===== config.mk =====
export PLATFORM = ihp-sg13g2
export DESIGN_NAME = rf_wb_arbiter
export DESIGN_NICKNAME = d
export VERILOG_FILES = /design/src/rtl/rf_wb_arbiter_pkg.sv /design/src/rtl/rf_scoreboard.sv /design/src/rtl/rf_wb_arbiter.sv
export SDC_FILE = /design/constraint.sdc
export NUM_CORES = 1
export LEC_CHECK = 0
export BUFFER_PORTS_ARGS = -buffer_cell sg13g2_buf_2
export CORE_ASPECT_RATIO = 1.1
export CORE_UTILIZATION = 58
export DETAILED_ROUTE_END_ITERATION = 12
export PLACE_DENSITY = 0.95
export SETUP_SLACK_MARGIN = 0.3
export SYNTH_ARGS = -nofsm -noshare
export SYNTH_HDL_FRONTEND = slang
export SYNTH_HIERARCHICAL = 1
export SYNTH_SLANG_ARGS = --single-unit

===== constraint.sdc =====
create_clock -name clk -period 3.35 [get_ports clk]
set_input_delay 0.1675 -clock clk [delete_from_list [all_inputs] [get_ports clk]]
set_output_delay 0.1675 -clock clk [all_outputs]
set_load 0.02 [all_outputs]

===== src/rtl/rf_wb_arbiter_pkg.sv =====
// rtl/rf_wb_arbiter_pkg.sv - shared register-index and data types for the writeback arbiter
package rf_wb_arbiter_pkg;
    typedef logic [4:0]  reg_ind_t;
    typedef logic [31:0] data_t;

    localparam reg_ind_t REG_ZERO = 5'd0;
endpackage


===== src/rtl/rf_scoreboard.sv =====
// rtl/rf_scoreboard.sv - per-register pending bits for in-flight long-latency ops
import rf_wb_arbiter_pkg::*;

module rf_scoreboard #(
    parameter int NUM_REGS = 32
) (
    input  logic     clk,
    input  logic     rst,
    input  logic     set_en,
    input  reg_ind_t set_idx,
    input  logic     clr_en,
    input  reg_ind_t clr_idx,
    input  reg_ind_t chk_rs1,
    input  reg_ind_t chk_rs2,
    input  reg_ind_t chk_rd,
    output logic     hz_rs1,
    output logic     hz_rs2,
    output logic     hz_rd
);

    logic [NUM_REGS-1:0] pending_q;
    logic [NUM_REGS-1:0] pending_d;

    always_comb begin
        pending_d = pending_q;
        if (clr_en) pending_d[clr_idx] = 1'b0;
        if (set_en) pending_d[set_idx] = 1'b1;
        // x0 can never carry an outstanding result
        pending_d[0] = 1'b0;
    end

    always_ff @(posedge clk or posedge rst) begin
        if (rst) pending_q <= '0;
        else     pending_q <= pending_d;
    end

    assign hz_rs1 = pending_q[chk_rs1];
    assign hz_rs2 = pending_q[chk_rs2];
    assign hz_rd  = pending_q[chk_rd];

endmodule


===== src/rtl/rf_wb_arbiter.sv =====
// rtl/rf_wb_arbiter.sv - arbitrates the RegFile write port between pipeline WB and the long-latency unit
import rf_wb_arbiter_pkg::*;

module rf_wb_arbiter #(
    parameter int MAX_WAIT = 2,
    parameter int NUM_REGS = 32
) (
    input  logic     clk,
    input  logic     rst,
    input  logic     id_valid,
    input  reg_ind_t id_rs1,
    input  reg_ind_t id_rs2,
    input  reg_ind_t id_rd,
    input  logic     id_rd_we,
    input  logic     id_long,
    output logic     id_stall,
    input  logic     pwb_valid,
    input  reg_ind_t pwb_rd,
    input  data_t    pwb_data,
    output logic     pwb_ready,
    input  logic     lu_valid,
    input  reg_ind_t lu_rd,
    input  data_t    lu_data,
    output logic     lu_ready,
    output logic     rf_we,
    output reg_ind_t rf_waddr,
    output data_t    rf_wdata
);

    localparam int WCW = (MAX_WAIT < 1) ? 1 : $clog2(MAX_WAIT + 1);

    logic [WCW-1:0] wait_cnt_q, wait_cnt_d;
    logic           rf_we_q, rf_we_d;
    reg_ind_t       rf_waddr_q, rf_waddr_d;
    data_t          rf_wdata_q, rf_wdata_d;

    logic hz_rs1, hz_rs2, hz_rd;
    logic lu_prio, pwb_acc, lu_acc, issue_long;

    rf_scoreboard #(.NUM_REGS(NUM_REGS)) u_sb (
        .clk     (clk),
        .rst     (rst),
        .set_en  (issue_long),
        .set_idx (id_rd),
        .clr_en  (lu_acc),
        .clr_idx (lu_rd),
        .chk_rs1 (id_rs1),
        .chk_rs2 (id_rs2),
        .chk_rd  (id_rd),
        .hz_rs1  (hz_rs1),
        .hz_rs2  (hz_rs2),
        .hz_rd   (hz_rd)
    );

    assign id_stall   = id_valid & (hz_rs1 | hz_rs2 | (id_rd_we & hz_rd));
    assign issue_long = id_valid & ~id_stall & id_rd_we & id_long & (id_rd != REG_ZERO);

    // A long result refused MAX_WAIT times takes the port; WB must hold its request
    assign lu_prio   = lu_valid & (int'(wait_cnt_q) >= MAX_WAIT);
    assign pwb_ready = ~lu_prio;
    assign lu_ready  = lu_prio | ~pwb_valid;
    assign pwb_acc   = pwb_valid & pwb_ready;
    assign lu_acc    = lu_valid & lu_ready & ~pwb_acc;

    always_comb begin
        wait_cnt_d = wait_cnt_q;
        if (!lu_valid || lu_acc)
            wait_cnt_d = '0;
        else if (int'(wait_cnt_q) < MAX_WAIT)
            wait_cnt_d = wait_cnt_q + WCW'(1);
    end

    always_comb begin
        rf_we_d    = 1'b0;
        rf_waddr_d = rf_waddr_q;
        rf_wdata_d = rf_wdata_q;
        if (lu_acc) begin
            rf_we_d    = (lu_rd != REG_ZERO);
            rf_waddr_d = lu_rd;
            rf_wdata_d = lu_data;
        end else if (pwb_acc) begin
            rf_we_d    = (pwb_rd != REG_ZERO);
            rf_waddr_d = pwb_rd;
            rf_wdata_d = pwb_data;
        end
    end

    always_ff @(posedge clk or posedge rst) begin
        if (rst) begin
            wait_cnt_q <= '0;
            rf_we_q    <= 1'b0;
            rf_waddr_q <= '0;
            rf_wdata_q <= '0;
        end else begin
            wait_cnt_q <= wait_cnt_d;
            rf_we_q    <= rf_we_d;
            rf_waddr_q <= rf_waddr_d;
            rf_wdata_q <= rf_wdata_d;
        end
    end

    assign rf_we    = rf_we_q;
    assign rf_waddr = rf_waddr_q;
    assign rf_wdata = rf_wdata_q;

endmodule


===== ihp-sg13g2_excerpts/config.mk =====
# Excerpt of ihp-sg13g2/config.mk
# A value set with ?= is a default, which the design's own settings replace.
export DONT_USE_CELLS += \
sg13g2_lgcp_1 \
sg13g2_sighold \
sg13g2_slgcp_1 \
sg13g2_dfrbp_2
export MIN_ROUTING_LAYER    ?= Metal2
export MAX_ROUTING_LAYER    ?= Metal5

===== ihp-sg13g2_excerpts/tech.lef =====
# Excerpt of ihp-sg13g2/lef/sg13g2_tech.lef
LAYER Metal2
  TYPE ROUTING ;
  DIRECTION VERTICAL ;
  PITCH 0.48 ;
  WIDTH 0.20 ;
END Metal2
LAYER Metal3
  TYPE ROUTING ;
  DIRECTION HORIZONTAL ;
  PITCH 0.42 ;
  WIDTH 0.20 ;
END Metal3
LAYER Metal4
  TYPE ROUTING ;
  DIRECTION VERTICAL ;
  PITCH 0.48 ;
  WIDTH 0.20 ;
END Metal4
LAYER Metal5
  TYPE ROUTING ;
  DIRECTION HORIZONTAL ;
  PITCH 0.42 ;
  WIDTH 0.20 ;
END Metal5
# Excerpt of ihp-sg13g2/lef/sg13g2_stdcell.lef
SITE CoreSite
  CLASS CORE ;
  SIZE 0.48 BY 3.78 ;
END CoreSite

===== ihp-sg13g2_excerpts/setRC.tcl =====
# Excerpt of ihp-sg13g2/setRC.tcl
# kohm/um and pF/um, for estimates until the routed wires are extracted.
set_layer_rc -layer Metal2 -resistance 2.53519E-03 -capacitance 1.69121E-04
set_layer_rc -layer Metal3 -resistance 1.54329E-03 -capacitance 1.82832E-04
set_layer_rc -layer Metal4 -resistance 6.31424E-04 -capacitance 1.66454E-04
set_layer_rc -layer Metal5 -resistance 6.84051E-04 -capacitance 8.57431E-05
set_wire_rc -signal -resistance 2.07259E-03 -capacitance 1.73072E-04
set_wire_rc -clock -resistance 2.48603E-03 -capacitance 1.44812E-04

===== ihp-sg13g2_excerpts/cells.lib =====
/* Parts of the Liberty data used for synthesis and timing (excerpt, values as in the source).
   Cells: for some kinds of gate, the type with the most instances after synthesis of the first run.
   It also covers part of the worst setup path after synthesis of the first run. Some of that path's
   arcs have their delay table, with only the index points near the path's slews and loads. Further
   tables are examples, with their first few index points only. Everything else is left out. */
/* ihp-sg13g2/lib/sg13g2_stdcell_typ_1p20V_25C.lib */
library (sg13g2_stdcell_typ_1p20V_25C) {
  delay_model : table_lookup;
  capacitive_load_unit (1,pf);
  leakage_power_unit : "1pW";
  time_unit : "1ns";
  voltage_unit : "1V";
  nom_temperature : 25;
  nom_voltage : 1.2;
  operating_conditions (sg13g2_stdcell_typ_1p20V_25C) {
    process : 1;
    temperature : 25;
    voltage : 1.2;
  }
  power_lut_template (POWER_7x7ds1) {
    variable_1 : input_transition_time;
    variable_2 : total_output_net_capacitance;
  }
  lu_table_template (TIMING_DELAY_7x7ds1) {
    variable_1 : input_net_transition;
    variable_2 : total_output_net_capacitance;
  }
  power_lut_template (passive_POWER_7x1ds1) {
    variable_1 : input_transition_time;
  }
  cell (sg13g2_and4_1) {
    area : 14.5152;
    pin (X) {
      direction : "output";
      function : "(A*B*C*D)";
      timing () {
        related_pin : "D";
        timing_sense : positive_unate;
        timing_type : combinational;
        cell_fall (TIMING_DELAY_7x7ds1) {
          index_1 ("0.0186, 0.0966");
          index_2 ("0.001, 0.0234");
          values ( \
            "0.0755129, 0.13527", \
            "0.115428, 0.175677" \
          );
        }
      }
    }
    pin (A) {
      direction : "input";
      capacitance : 0.00236977;
    }
    pin (B) {
      direction : "input";
      capacitance : 0.00249579;
    }
    pin (C) {
      direction : "input";
      capacitance : 0.00249119;
    }
    pin (D) {
      direction : "input";
      capacitance : 0.00249915;
    }
  }
  cell (sg13g2_buf_8) {
    area : 23.5872;
    pin (X) {
      direction : "output";
      function : "A";
      timing () {
        related_pin : "A";
        timing_sense : positive_unate;
        timing_type : combinational;
        cell_rise (TIMING_DELAY_7x7ds1) {
          index_1 ("0.0186, 0.0966");
          index_2 ("0.001, 0.1872");
          values ( \
            "0.0558704, 0.128711", \
            "0.0936785, 0.167695" \
          );
        }
      }
    }
    pin (A) {
      direction : "input";
      capacitance : 0.00856578;
    }
  }
  cell (sg13g2_dfrbpq_1) {
    area : 48.9888;
    cell_leakage_power : 510.516;
    pin (Q) {
      direction : "output";
      function : "IQ";
    }
    pin (CLK) {
      direction : "input";
      capacitance : 0.00276968;
      internal_power () {
        rise_power (passive_POWER_7x1ds1) {
          index_1 ("0.0186, 0.0966, 0.174");
          values ( \
            "0.0110468, 0.0106605, 0.0106869" \
          );
        }
      }
    }
    pin (D) {
      direction : "input";
      capacitance : 0.00141962;
    }
    pin (RESET_B) {
      direction : "input";
      capacitance : 0.00508666;
    }
    ff (IQ,IQN) {
      clear : "RESET_B'";
      clocked_on : "CLK";
      next_state : "D";
    }
  }
  cell (sg13g2_inv_1) {
    area : 5.4432;
    cell_leakage_power : 63.0032;
    pin (Y) {
      direction : "output";
      function : "!(A)";
    }
    pin (A) {
      direction : "input";
      capacitance : 0.00286745;
    }
  }
  cell (sg13g2_mux2_1) {
    area : 18.144;
    cell_leakage_power : 246.339;
    pin (X) {
      direction : "output";
      function : "(!S*A0)+(S*A1)";
      internal_power () {
        related_pin : "S";
        rise_power (POWER_7x7ds1) {
          index_1 ("0.0186, 0.0966, 0.174");
          index_2 ("0.001, 0.0234, 0.039");
          values ( \
            "0.00907677, 0.00945737, 0.00948487", \
            "0.00898543, 0.00934673, 0.00940513", \
            "0.00895423, 0.00924473, 0.00930633" \
          );
        }
      }
    }
    pin (A0) {
      direction : "input";
      capacitance : 0.00278055;
    }
    pin (A1) {
      direction : "input";
      capacitance : 0.00288461;
    }
    pin (S) {
      direction : "input";
      capacitance : 0.00505031;
    }
  }
  cell (sg13g2_nor2_1) {
    area : 7.2576;
    cell_leakage_power : 82.9235;
    pin (Y) {
      direction : "output";
      function : "!(A+B)";
    }
    pin (A) {
      direction : "input";
      capacitance : 0.00304068;
    }
    pin (B) {
      direction : "input";
      capacitance : 0.00291906;
    }
  }
  cell (sg13g2_nor3_1) {
    area : 9.072;
    pin (Y) {
      direction : "output";
      function : "!(A+B+C)";
      timing () {
        related_pin : "B";
        timing_sense : negative_unate;
        timing_type : combinational;
        cell_rise (TIMING_DELAY_7x7ds1) {
          index_1 ("0.0186, 0.0966, 0.174");
          index_2 ("0.001, 0.0234");
          values ( \
            "0.0713288, 0.270165", \
            "0.0964829, 0.298894", \
            "0.112423, 0.325133" \
          );
        }
      }
    }
    pin (A) {
      direction : "input";
      capacitance : 0.00301098;
    }
    pin (B) {
      direction : "input";
      capacitance : 0.00302226;
    }
    pin (C) {
      direction : "input";
      capacitance : 0.00289876;
    }
  }
  cell (sg13g2_o21ai_1) {
    area : 9.072;
    cell_leakage_power : 126.64;
    pin (Y) {
      direction : "output";
      function : "!((A1+A2)*B1)";
      timing () {
        related_pin : "A1";
        timing_sense : negative_unate;
        timing_type : combinational;
        cell_rise (TIMING_DELAY_7x7ds1) {
          index_1 ("0.0186, 0.0966, 0.174");
          index_2 ("0.001, 0.0234, 0.039");
          values ( \
            "0.0668415, 0.223627, 0.330984", \
            "0.0953483, 0.256032, 0.363672", \
            "0.113884, 0.283765, 0.391799" \
          );
        }
      }
    }
    pin (A1) {
      direction : "input";
      capacitance : 0.00337155;
    }
    pin (A2) {
      direction : "input";
      capacitance : 0.0033406;
    }
    pin (B1) {
      direction : "input";
      capacitance : 0.00320963;
    }
  }
}

# Cells and area after synthesis of the first run, for the excerpt's cell types
[synth_cell_usage] cell_type="inv_1" count=86 area_um2=468.1
[synth_cell_usage] cell_type="dfrbpq_1" count=71 area_um2=3478.2
[synth_cell_usage] cell_type="o21ai_1" count=66 area_um2=598.8
[synth_cell_usage] cell_type="nor2_1" count=47 area_um2=341.1
[synth_cell_usage] cell_type="mux2_1" count=46 area_um2=834.6
[synth_cell_usage] cell_type="nor3_1" count=8 area_um2=72.6
[synth_cell_usage] cell_type="buf_8" count=7 area_um2=165.1
[synth_cell_usage] cell_type="and4_1" count=2 area_um2=29.0
[synth_cell_usage] cell_type="other types (20)" count=148 area_um2=2180.9
[synth_cell_usage] cell_type="total" count=481 area_um2=8168.4

# Slew, load and delay along the worst setup path after synthesis of the first run
# No wires, ideal clock.
[synth_launch] path_kind="input to register" input_arrival_ns=0.1675
[synth_arcs] cell_type="buf_8" arc="A->X" edge_in_out="rise->rise" input_transition_ns=0.0000 fanout=9 load_pF=0.0619 cell_delay_ns=0.0706
[synth_arcs] cell_type="mux4_1" arc="S0->X" edge_in_out="rise->fall" input_transition_ns=0.0432 fanout=1 load_pF=0.0028 cell_delay_ns=0.2139
[synth_arcs] cell_type="nor3_1" arc="C->Y" edge_in_out="fall->rise" input_transition_ns=0.0380 fanout=1 load_pF=0.0035 cell_delay_ns=0.0834
[synth_arcs] cell_type="o21ai_1" arc="A1->Y" edge_in_out="rise->fall" input_transition_ns=0.0857 fanout=1 load_pF=0.0024 cell_delay_ns=0.0761
[synth_arcs] cell_type="and4_1" arc="D->X" edge_in_out="fall->fall" input_transition_ns=0.0418 fanout=2 load_pF=0.0058 cell_delay_ns=0.1002
[synth_arcs] cell_type="inv_1" arc="A->Y" edge_in_out="fall->rise" input_transition_ns=0.0328 fanout=1 load_pF=0.0031 cell_delay_ns=0.0305
[synth_arcs] cell_type="nand4_1" arc="B->Y" edge_in_out="rise->fall" input_transition_ns=0.0238 fanout=1 load_pF=0.0030 cell_delay_ns=0.0892
[synth_arcs] cell_type="nor3_1" arc="B->Y" edge_in_out="fall->rise" input_transition_ns=0.0726 fanout=3 load_pF=0.0083 cell_delay_ns=0.1546
[synth_arcs] cell_type="nor2b_1" arc="B_N->Y" edge_in_out="rise->rise" input_transition_ns=0.1452 fanout=2 load_pF=0.0062 cell_delay_ns=0.1498
[synth_arcs] cell_type="nand2_1" arc="B->Y" edge_in_out="rise->fall" input_transition_ns=0.0711 fanout=8 load_pF=0.0261 cell_delay_ns=0.1642
[synth_arcs] cell_type="o21ai_1" arc="A1->Y" edge_in_out="fall->rise" input_transition_ns=0.1570 fanout=1 load_pF=0.0014 cell_delay_ns=0.1129
[synth_path_end] arrival_time_ns=1.4127 t_required_ns=3.2185 path_slack_ns=1.8058

==> flow_metrics.env, run 1 <==
export IMPL_status="complete, but fails checks"
export IMPL_violations="max-fanout violations"
export IMPL_final_antenna_net_count=0
export IMPL_cts_clk_slew_worst_paths_ns=0.03
export IMPL_nWellTaps=0
export IMPL_first_global_vias=4524
export IMPL_hold_path_class="input port to flop"
export IMPL_cp_max_fo=8
export IMPL_max_slew_worst_pin_slew_ns=0.371
export IMPL_synthFlopType="dfrbpq_1"
export IMPL_yosysWarningCount=4
export IMPL_skew_ns=0.00461
export IMPL_cts_sinks=71
export IMPL_drive_gt1_share_pct=23.2
export IMPL_rows=32
export IMPL_cts_setup_buffers=0
export IMPL_syn_cell_area_um2=8170
export IMPL_dp_hpwl_um=16500
export IMPL_synth_nets=577
export IMPL_via_per_inst=7.19
export IMPL_finalCritPeriodShare_pct=56.1
export IMPL_hold_violations=0
export IMPL_synth_cell_types=28
export IMPL_hp_start="lu_data[3]"
export IMPL_arrival_ns=2.06
export IMPL_antennaDiodeCount=0
export IMPL_grt_overflow_total=0
export IMPL_fin_setup_tns_ns=0
export IMPL_startpoint_type="flop"
export IMPL_fin_crit_ns=1.88
export IMPL_slowest_stage="nand3b_1"
export IMPL_insertion_delay_ns=0.33
export IMPL_routedWlPerCell_um=34.0
export IMPL_io_pin_count=137
export IMPL_drc=0
export IMPL_final_core_util_pct=73.5
export IMPL_track_usage_pct=12.3
export IMPL_wl_um=22900
export IMPL_crit_required_ns=3.53
export IMPL_ys_ff_latch=71
export IMPL_fillers=522
export IMPL_cellPowerDensity_nw_per_um2=226
export IMPL_io_buffers=136
export IMPL_die_w_um=148
export IMPL_rsz0062_at_grt="no"
export IMPL_slowest_delay_ns=0.37
export IMPL_dieArea_um2=23600
export IMPL_power_leakage_nw=311
export IMPL_cp_end_kind="flop"
export IMPL_cp_startpoint="u_sb/pending_q[4]"
export IMPL_layout_nets=761
export IMPL_cp_top_family="simple AND/OR/NAND/NOR gates"
export IMPL_htreeDepth=4
export IMPL_finalSetupViolCount=0
export IMPL_fmax_mhz=532
export IMPL_setup_slack_ns=1.47
export IMPL_num_vias=4829
export IMPL_vdd_drop_max_mv=2.26
export IMPL_worst_setup_path_type="flop to flop"
export IMPL_placed_cells=632
export IMPL_final_max_slew_viol_count=0
export IMPL_drt_initial_drc_count=517
export IMPL_post_cts_resized=0
export IMPL_slew_headroom_pct=85.2
export IMPL_crit_chain="mux2_1, a221oi_1, or4_1, nand4_1, or2_1, nor3_1, nand3b_1, o21ai_1"
export IMPL_ys_seq_area_share_pct=42.6
export IMPL_maxCapViolations=0
export IMPL_syn_inst=481
export IMPL_start_util_pct=59.9
export IMPL_syn_to_final_growth_pct=22.7
export IMPL_hold_slack_ns=0.0151
export IMPL_fanout_violations=1
export IMPL_clk_path_buf_depth=2
export IMPL_cts_tree="done"
export IMPL_crit_reg2reg_launch="u_sb/pending_q[4]"
export IMPL_critPathBufInv=0
export IMPL_place_congestion=0.622
export IMPL_layoutNonFillerInstCount=672
export IMPL_hold_buffers=5
export IMPL_avgSynthCellArea_um2=17.0
export IMPL_antenna_found_initial=0
export IMPL_numCtsBuffers=17
export IMPL_grt_max_degree=17
export IMPL_die_y_um=159
export IMPL_core_area_um2=13600
export IMPL_grt_pass1_wl_um=32700
export IMPL_place_ws_ns=1.23
export IMPL_first_pass_iters=5
export IMPL_root_buffer="buf_4"
## state kept, by name, summed over array words and instances, names as in the netlist
register,flops
u_sb/pending_q,31
wait_cnt_q,2
rf_wdata,32
rf_we,1
rf_waddr,5
## cell usage in the layout, fill, tap and decap left out, drive strengths merged
master,synthesis,final
a21oi,1,1
a221oi,42,42
and3,1,1
and4,2,2
buf,29,197
dfrbpq,71,71
dlygate4sd3,0,14
inv,86,95
mux2,46,46
mux4,19,19
nand2,12,12
nand2b,7,7
nand3,6,6
nand3b,8,8
nand4,6,6
nor2,47,47
nor2b,13,13
nor3,8,8
nor4,7,7
o21ai,66,66
or2,2,2
or3,1,1
or4,1,1
## Yosys cell counts, types with 7 or more instances
master / count / area share, %
a221oi_1: 42 / 7.5
buf_1: 11 / 0.98
buf_2: 7 / 0.78
buf_8: 7 / 2.0
dfrbpq_1: 71 / 43
inv_1: 86 / 5.7
mux2_1: 46 / 10
mux4_1: 19 / 8.9
nand2_1: 11 / 0.98
nand3b_1: 8 / 1.2
nor2_1: 47 / 4.2
nor2b_1: 12 / 1.3
nor3_1: 8 / 0.89
nor4_1: 7 / 0.93
o21ai_1: 66 / 7.3
## final cells by class
class | instances | area, um^2 | area share (%)
inverter | 86 | 468 | 4.67
sequential | 71 | 3480 | 34.7
multi-input combinational | 295 | 3860 | 38.5
clock inverter | 9 | 49.0 | 0.489
clock buffer | 17 | 392 | 3.91
timing repair buffer | 194 | 1780 | 17.8
## metal layers
layer	track usage, %	up-vias	routed length (um)
Metal5	0	-	41
Metal4	0.912	8	3050
Metal3	17.8	406	9300
Metal2	32.1	2253	10500
Metal1	-	2162	-
## logic make-up (layout without fill, tap and decap cells)
group / Yosys count / after routing / synth area share [%]
DFF: 71 / 71 / 42.6
muxes: 65 / 65 / 19.1
buffers and inverters: 115 / 306 / 10.2
and+or+nand+nor: 121 / 121 / 13.2
AOI/OAI and AO/OA: 109 / 109 / 14.9
## worst min-delay path: stages
cell and delay [ns]:
buf_2 0.06, inv_1 0.03, a221oi_1 0.06
## report_power, final
group	internal (mW)	switching [mW]	total [mW]
Combinational	0.180	0.186	0.367
Sequential	1.24	0.0545	1.29
Clock	0.368	0.241	0.609
Total	1.79	0.481	2.27
## stage by stage
stage	power, mW	area (um^2)
5_1_grt	2.34	10000
4_1_cts	2.24	9880
2_1_floorplan	1.49	8170
3_5_place_dp	1.64	9360
6_report	2.27	10000
3_3_place_gp	1.62	9360
## worst paths after layout
check,end,cells after the start,slack [ns]
worst min register to register,wait_cnt_q[0],1,0.26
worst max-delay path,u_sb/pending_q[26],8,1.47
worst min-delay path,rf_wdata[3],3,0.02
worst max register to register,u_sb/pending_q[26],8,1.47
max in group asynchronous,rf_wdata[18],5,2.48
min in group asynchronous,u_sb/pending_q[8],2,0.09
Power figures use the tool's default switching activity.
==> inputs of run 2 (changes only) <==
ABC_AREA = 1   (was not set)
CORE_UTILIZATION = 54   (was 58)
PLACE_DENSITY = 0.94   (was 0.95)
clock period = 1.93 ns   (was 3.35 ns; I/O delays follow)
==> flow_metrics.env, run 2 <==
export IMPL_numCtsBuffers=17
export IMPL_synthTopCellsByArea="dfrbpq_1, o21ai_1, nand2_1"
export IMPL_cts_sinks=71
export IMPL_synth_cell_types=22
export IMPL_first_global_vias=5325
export IMPL_core_area_um2=14300
export IMPL_hold_path_class="input port to flop"
export IMPL_cp_max_fo=8
export IMPL_synth_area_leader_cell="dfrbpq_1"
export IMPL_cellPowerDensity_nw_per_um2=374
export IMPL_antenna_found_initial=0
export IMPL_die_y_um=162
export IMPL_grt_max_degree=17
export IMPL_clk_path_buf_depth=2
export IMPL_vdd_drop_max_mv=6.68
export IMPL_max_slew_worst_pin_slew_ns=0.422
export IMPL_drt_initial_drc_count=692
export IMPL_crit_reg2reg_launch="u_sb/pending_q[26]"
export IMPL_startpoint_type="input port"
export IMPL_first_pass_iters=5
export IMPL_worst_setup_path_type="input port to flop"
export IMPL_finalCritPeriodShare_pct=84.7
export IMPL_rows=33
export IMPL_ys_seq_area_share_pct=44.0
export IMPL_synth_cells_most_frequent="nand2_1, o21ai_1, nand3_1"
export IMPL_holdPathEnd="wait_cnt_q[0]"
export IMPL_syn_to_final_growth_pct=37.1
export IMPL_dp_hpwl_um=16800
export IMPL_finalSetupViolCount=0
export IMPL_final_antenna_net_count=0
export IMPL_hold_violations=0
export IMPL_yosys_area_share_simple_pct=25.2
export IMPL_largest_reg_flops=32
export IMPL_num_vias=5953
export IMPL_final_common_cell="buf_2"
export IMPL_cts_tree="done"
export IMPL_grt_overflow_total=0
export IMPL_finalPower_mw=4.06
export IMPL_hold_slack_ns=0.0234
export IMPL_power_leakage_nw=330
export IMPL_wl_metal2_um=12500
export IMPL_layoutNonFillerInstCount=847
export IMPL_maxCapViolations=0
export IMPL_drive_gt1_share_pct=25.9
export IMPL_dieArea_um2=24400
export IMPL_root_buffer="buf_4"
export IMPL_synth_mux_area_share_pct=0
export IMPL_ys_ff_latch=71
export IMPL_crit_required_ns=2.14
export IMPL_routedWlPerCell_um=33.9
export IMPL_metal4_length_um=5030
export IMPL_holdPathStages=3
export IMPL_synth_compound_area_share_pct=18.0
export IMPL_htreeDepth=4
export IMPL_place_congestion=0.596
export IMPL_syn_inst=578
export IMPL_grt_pass1_wl_um=40900
export IMPL_r2r_cells=14
export IMPL_drc=0
export IMPL_yosys_cell_count_top_type="nand2_1"
export IMPL_yosysWarningCount=4
export IMPL_final_core_util_pct=75.8
export IMPL_synthFlopType="dfrbpq_1"
export IMPL_layout_common_cells="buf_2, nand2_1, o21ai_1, nand3_1, inv_1"
export IMPL_die_w_um=150
export IMPL_synth_xor_area_share_pct=0
export IMPL_avgSynthCellArea_um2=13.7
export IMPL_io_buffers=136
export IMPL_reg2reg_slack_ns=0.33
export IMPL_arrival_ns=1.85
export IMPL_fin_crit_ns=1.64
export IMPL_dr_wl_metal3_um=11100
export IMPL_fmax_mhz=611
export IMPL_io_pin_count=137
export IMPL_yosysTopAreaCellShare_pct=44.0
export IMPL_start_util_pct=55.3
export IMPL_status="complete, but fails checks"
export IMPL_via_per_inst=7.03
export IMPL_slew_headroom_pct=83.2
export IMPL_syn_cell_area_um2=7910
export IMPL_cp_end_kind="flop"
export IMPL_skew_ns=0.00915
export IMPL_track_usage_pct=15.2
export IMPL_hp_start="lu_valid"
export IMPL_fin_setup_tns_ns=0
export IMPL_violations="max-fanout violations"
export IMPL_final_max_slew_viol_count=0
export IMPL_worstReg2RegEnd="u_sb/pending_q[18]"
export IMPL_placed_cells=731
export IMPL_cts_clk_slew_worst_paths_ns=0.04
export IMPL_nWellTaps=0
export IMPL_antennaDiodeCount=0
export IMPL_synth_nets=674
export IMPL_rsz0062_at_grt="no"
export IMPL_wl_um=28700
export IMPL_insertion_delay_ns=0.34
export IMPL_fanout_violations=1
export IMPL_layout_nets=936
export IMPL_synth_comb_area_leader="simple AND/OR/NAND/NOR gates"
[run 2: cell types whose count changed after synthesis, sizes merged, moves of 6 or more]
cell and change:
a22oi +36, mux4 -19, nand2 +106, a21oi +11, nand3 +80, o21ai +35, nor2b -7, mux2 -46
nand3b -8, nand4 -6, nor2 -34, a221oi -42
[run 2: cell families after synthesis]
logic type,Yosys count
AO/OA/AOI/OAI,149
buffers and inverters,116
flip-flops,71
AND/OR/NAND/NOR,242
[run 2: power breakdown]
group	internal, mW	switching (mW)	total (mW)
sequential	2.15	0.0908	2.24
combinational	0.325	0.395	0.720
clock	0.639	0.460	1.10
total	3.11	0.945	4.06
[run 2: what timing repair did]
item,CTS,global route
setup buffers,2,17
resized for setup,2,48
endpoints found under the setup margin,31,57
pin swaps,2,12
endpoints found under the hold margin,39,0
hold buffers,71,0
[run 2: how the worst max path moves through the flow]
stage	start	endpoint	slack, ns	depth (start not counted)
finish	pwb_valid	rf_wdata[14]	0.29	8
detailed placement	id_rs2[2]	u_sb/pending_q[4]	0.02	15
CTS	u_sb/pending_q[30]	u_sb/pending_q[19]	0.31	14
global placement	id_rs2[2]	u_sb/pending_q[12]	0.17	15
floorplan	u_sb/pending_q[28]	u_sb/pending_q[5]	0.59	14
global route	u_sb/pending_q[1]	u_sb/pending_q[18]	0.25	14
[run 2: worst max-delay path, stage by stage]
cell and delay, ns:
dlygate4sd3_1 0.36, buf_2 0.11, nor2_2 0.16, buf_1 0.21, buf_1 0.21, a22oi_1 0.17
o21ai_1 0.10, dlygate4sd3_1 0.44
[run 2: stage by stage]
stage               cell area (um^2)  worst slack, ns
global route                   10800            0.252
global placement                8960            0.168
finish                         10800            0.294
floorplan                       7910            0.594
detailed placement              8960           0.0154
CTS                            10600            0.306
[run 2: routing by layer]
metal   GRT usage (%)  up-vias  share of wire (%)
Metal1              -     2521                  -
Metal4           3.50       17                 18
Metal3           20.9      688                 39
Metal5              0        -               0.23
Metal2           38.5     2727                 44
[run 2: final cells by class]
type                            count  area, um^2
Sequential cell                    71        3520
Fill cell                         516        3460
Multi-Input combinational cell    391        3460
Timing Repair Buffer              272        2900
Inverter                           87         528
Clock buffer                       17         392
Clock inverter                      9        49.0
==> inputs of run 3 (changes only) <==
CORE_UTILIZATION = 49   (was 54)
PLACE_DENSITY = 0.9   (was 0.94)
clock period = 1.3 ns   (was 1.93 ns; I/O delays follow)
==> flow_metrics.env, run 3 (synthesized netlist as in run 2, its figures left out) <==
export IMPL_status="complete, but fails checks"
export IMPL_violations="negative hold slack, max-fanout violations, negative setup slack"
export IMPL_holdPathStages=3
export IMPL_crit_required_ns=1.50
export IMPL_path_common_cell="buf_1"
export IMPL_rsz0062_at_grt="yes"
export IMPL_worst_setup_path_type="flop to flop"
export IMPL_routedWlPerCell_um=35.3
export IMPL_final_common_cell="buf_2"
export IMPL_postPlaceCellArea_um2=9730
export IMPL_num_vias=6478
export IMPL_fin_crit_ns=1.63
export IMPL_holdPathEnd="wait_cnt_q[0]"
export IMPL_finish_instance_area_um2=12200
export IMPL_layout_common_cells="buf_2, buf_1, o21ai_1, nand2_1, nand3_1"
export IMPL_nWellTaps=0
export IMPL_numCtsBuffers=17
export IMPL_via_per_inst=6.87
export IMPL_place_congestion=0.625
export IMPL_cp_max_fo=3
export IMPL_dp_hpwl_um=17200
export IMPL_layout_nets=1027
export IMPL_finalCritPeriodShare_pct=125
export IMPL_hold_path_class="input port to flop"
export IMPL_final_max_slew_viol_count=0
export IMPL_hold_slack_ns=-0.00186
export IMPL_wl_um=33300
export IMPL_final_core_util_pct=79.0
export IMPL_root_buffer="buf_4"
export IMPL_drive_gt1_share_pct=29.0
export IMPL_insertion_delay_ns=0.34
export IMPL_crit_reg2reg_launch="u_sb/pending_q[26]"
export IMPL_antennaDiodeCount=0
export IMPL_r2r_cells=18
export IMPL_drc=0
export IMPL_dieArea_um2=26300
export IMPL_critPathBufInv=16
export IMPL_worstReg2RegEnd="u_sb/pending_q[26]"
export IMPL_skew_ns=0.00852
export IMPL_startpoint_type="flop"
export IMPL_cellPowerDensity_nw_per_um2=514
export IMPL_finalPower_mw=6.29
export IMPL_grt_overflow_total=0
export IMPL_cp_end_kind="flop"
export IMPL_hp_start="lu_valid"
export IMPL_slew_headroom_pct=87.5
export IMPL_cts_tree="done"
export IMPL_fanout_violations=1
export IMPL_internal_power_mw=4.77
export IMPL_grt_max_degree=17
export IMPL_fmax_mhz=615
export IMPL_slowest_stage="dfrbpq_2"
export IMPL_reg2reg_slack_ns=-0.33
export IMPL_start_util_pct=51.1
export IMPL_largest_reg_flops=32
export IMPL_maxCapViolations=0
export IMPL_seqPwrFrac_pct=52.7
export IMPL_hold_violations=1
export IMPL_finalSetupViolCount=32
export IMPL_io_buffers=136
export IMPL_die_w_um=156
export IMPL_cts_clk_slew_worst_paths_ns=0.04
export IMPL_die_y_um=168
export IMPL_vdd_drop_max_mv=9.38
export IMPL_switchingPower_mw=1.52
export IMPL_netSwitchingFraction_pct=24.2
export IMPL_first_global_vias=5709
export IMPL_max_slew_worst_pin_slew_ns=0.314
export IMPL_clk_path_buf_depth=2
export IMPL_first_pass_iters=7
export IMPL_htreeDepth=4
export IMPL_io_pin_count=137
export IMPL_cts_sinks=71
export IMPL_arrival_ns=1.82
export IMPL_crit_chain="buf_1, buf_1, buf_1, buf_1, buf_1, buf_1, buf_1, buf_1, buf_1, buf_1, buf_1, buf_1, buf_1, buf_1, buf_1, buf_1, o21ai_1, o21ai_1"
export IMPL_track_usage_pct=15.2
export IMPL_syn_to_final_growth_pct=54.6
export IMPL_setup_slack_ns=-0.327
export IMPL_combPwrFrac_pct=19.9
export IMPL_antenna_found_initial=0
export IMPL_pwr_share_clk_pct=27.4
export IMPL_cp_top_family="buffers and inverters"
export IMPL_slowest_delay_ns=0.21
export IMPL_drt_initial_drc_count=825
export IMPL_power_leakage_nw=342
export IMPL_core_area_um2=15500
export IMPL_rows=34
export IMPL_fin_setup_tns_ns=-6.37
export IMPL_final_antenna_net_count=0
export IMPL_grt_pass1_wl_um=43500
[run 3: final cells by class]
type / count / area, um^2
Clock buffer: 22 / 428
Inverter: 87 / 532
Multi-Input combinational cell: 391 / 3520
Clock inverter: 9 / 49.0
Sequential cell: 71 / 3510
Timing Repair Buffer: 363 / 4190
Fill cell: 548 / 3260
[run 3: timing repair]
item,4_1_cts,5_1_grt
pin swaps,8,15
endpoints found under the setup margin,35,67
hold buffers,76,1
resized for setup,18,62
setup buffers,5,31
endpoints found under the hold margin,39,1
[run 3: power groups by stage]
stage	clock network, mW	logic [mW]	registers (mW)
global route	1.81	1.32	3.32
floorplan	0	0.407	3.35
global placement	0	0.813	3.31
finish	1.72	1.25	3.31
detailed placement	0	0.852	3.31
CTS	1.61	1.03	3.29
[run 3: worst max-delay path by stage]
| stage | from | slack [ns] | cells after the start | to |
|---|---|---|---|---|
| floorplan | u_sb/pending_q[17] | 0.12 | 13 | u_sb/pending_q[7] |
| global placement | id_rd[2] | -0.09 | 15 | u_sb/pending_q[13] |
| detailed placement | id_rd[2] | -0.19 | 15 | u_sb/pending_q[29] |
| CTS | u_sb/pending_q[28] | -0.18 | 14 | id_stall |
| global route | u_sb/pending_q[26] | -0.43 | 18 | u_sb/pending_q[26] |
| finish | u_sb/pending_q[26] | -0.33 | 18 | u_sb/pending_q[26] |
[run 3: metal layers]
| metal | global-route usage (%) | wire, um | up-vias |
|---|---|---|---|
| Metal1 | - | - | 2700 |
| Metal2 | 38.1 | 14100 | 2979 |
| Metal5 | 0 | 131 | - |
| Metal4 | 6.42 | 7370 | 36 |
| Metal3 | 19.0 | 11600 | 763 |
[run 3: through the flow]
step | std cells | setup slack (ns)
finish | 943 | -0.327
global route | 943 | -0.431
CTS | 912 | -0.185
detailed placement | 800 | -0.185
global placement | 800 | -0.0937
floorplan | 578 | 0.124
[run 3: worst reg2reg max path: cells and delay by family (launching register included)]
kind	cells	stage delay [ns]
buffers and inverters	16	1.14
DFF	1	0.21
AOI/OAI and AO/OA	2	0.14
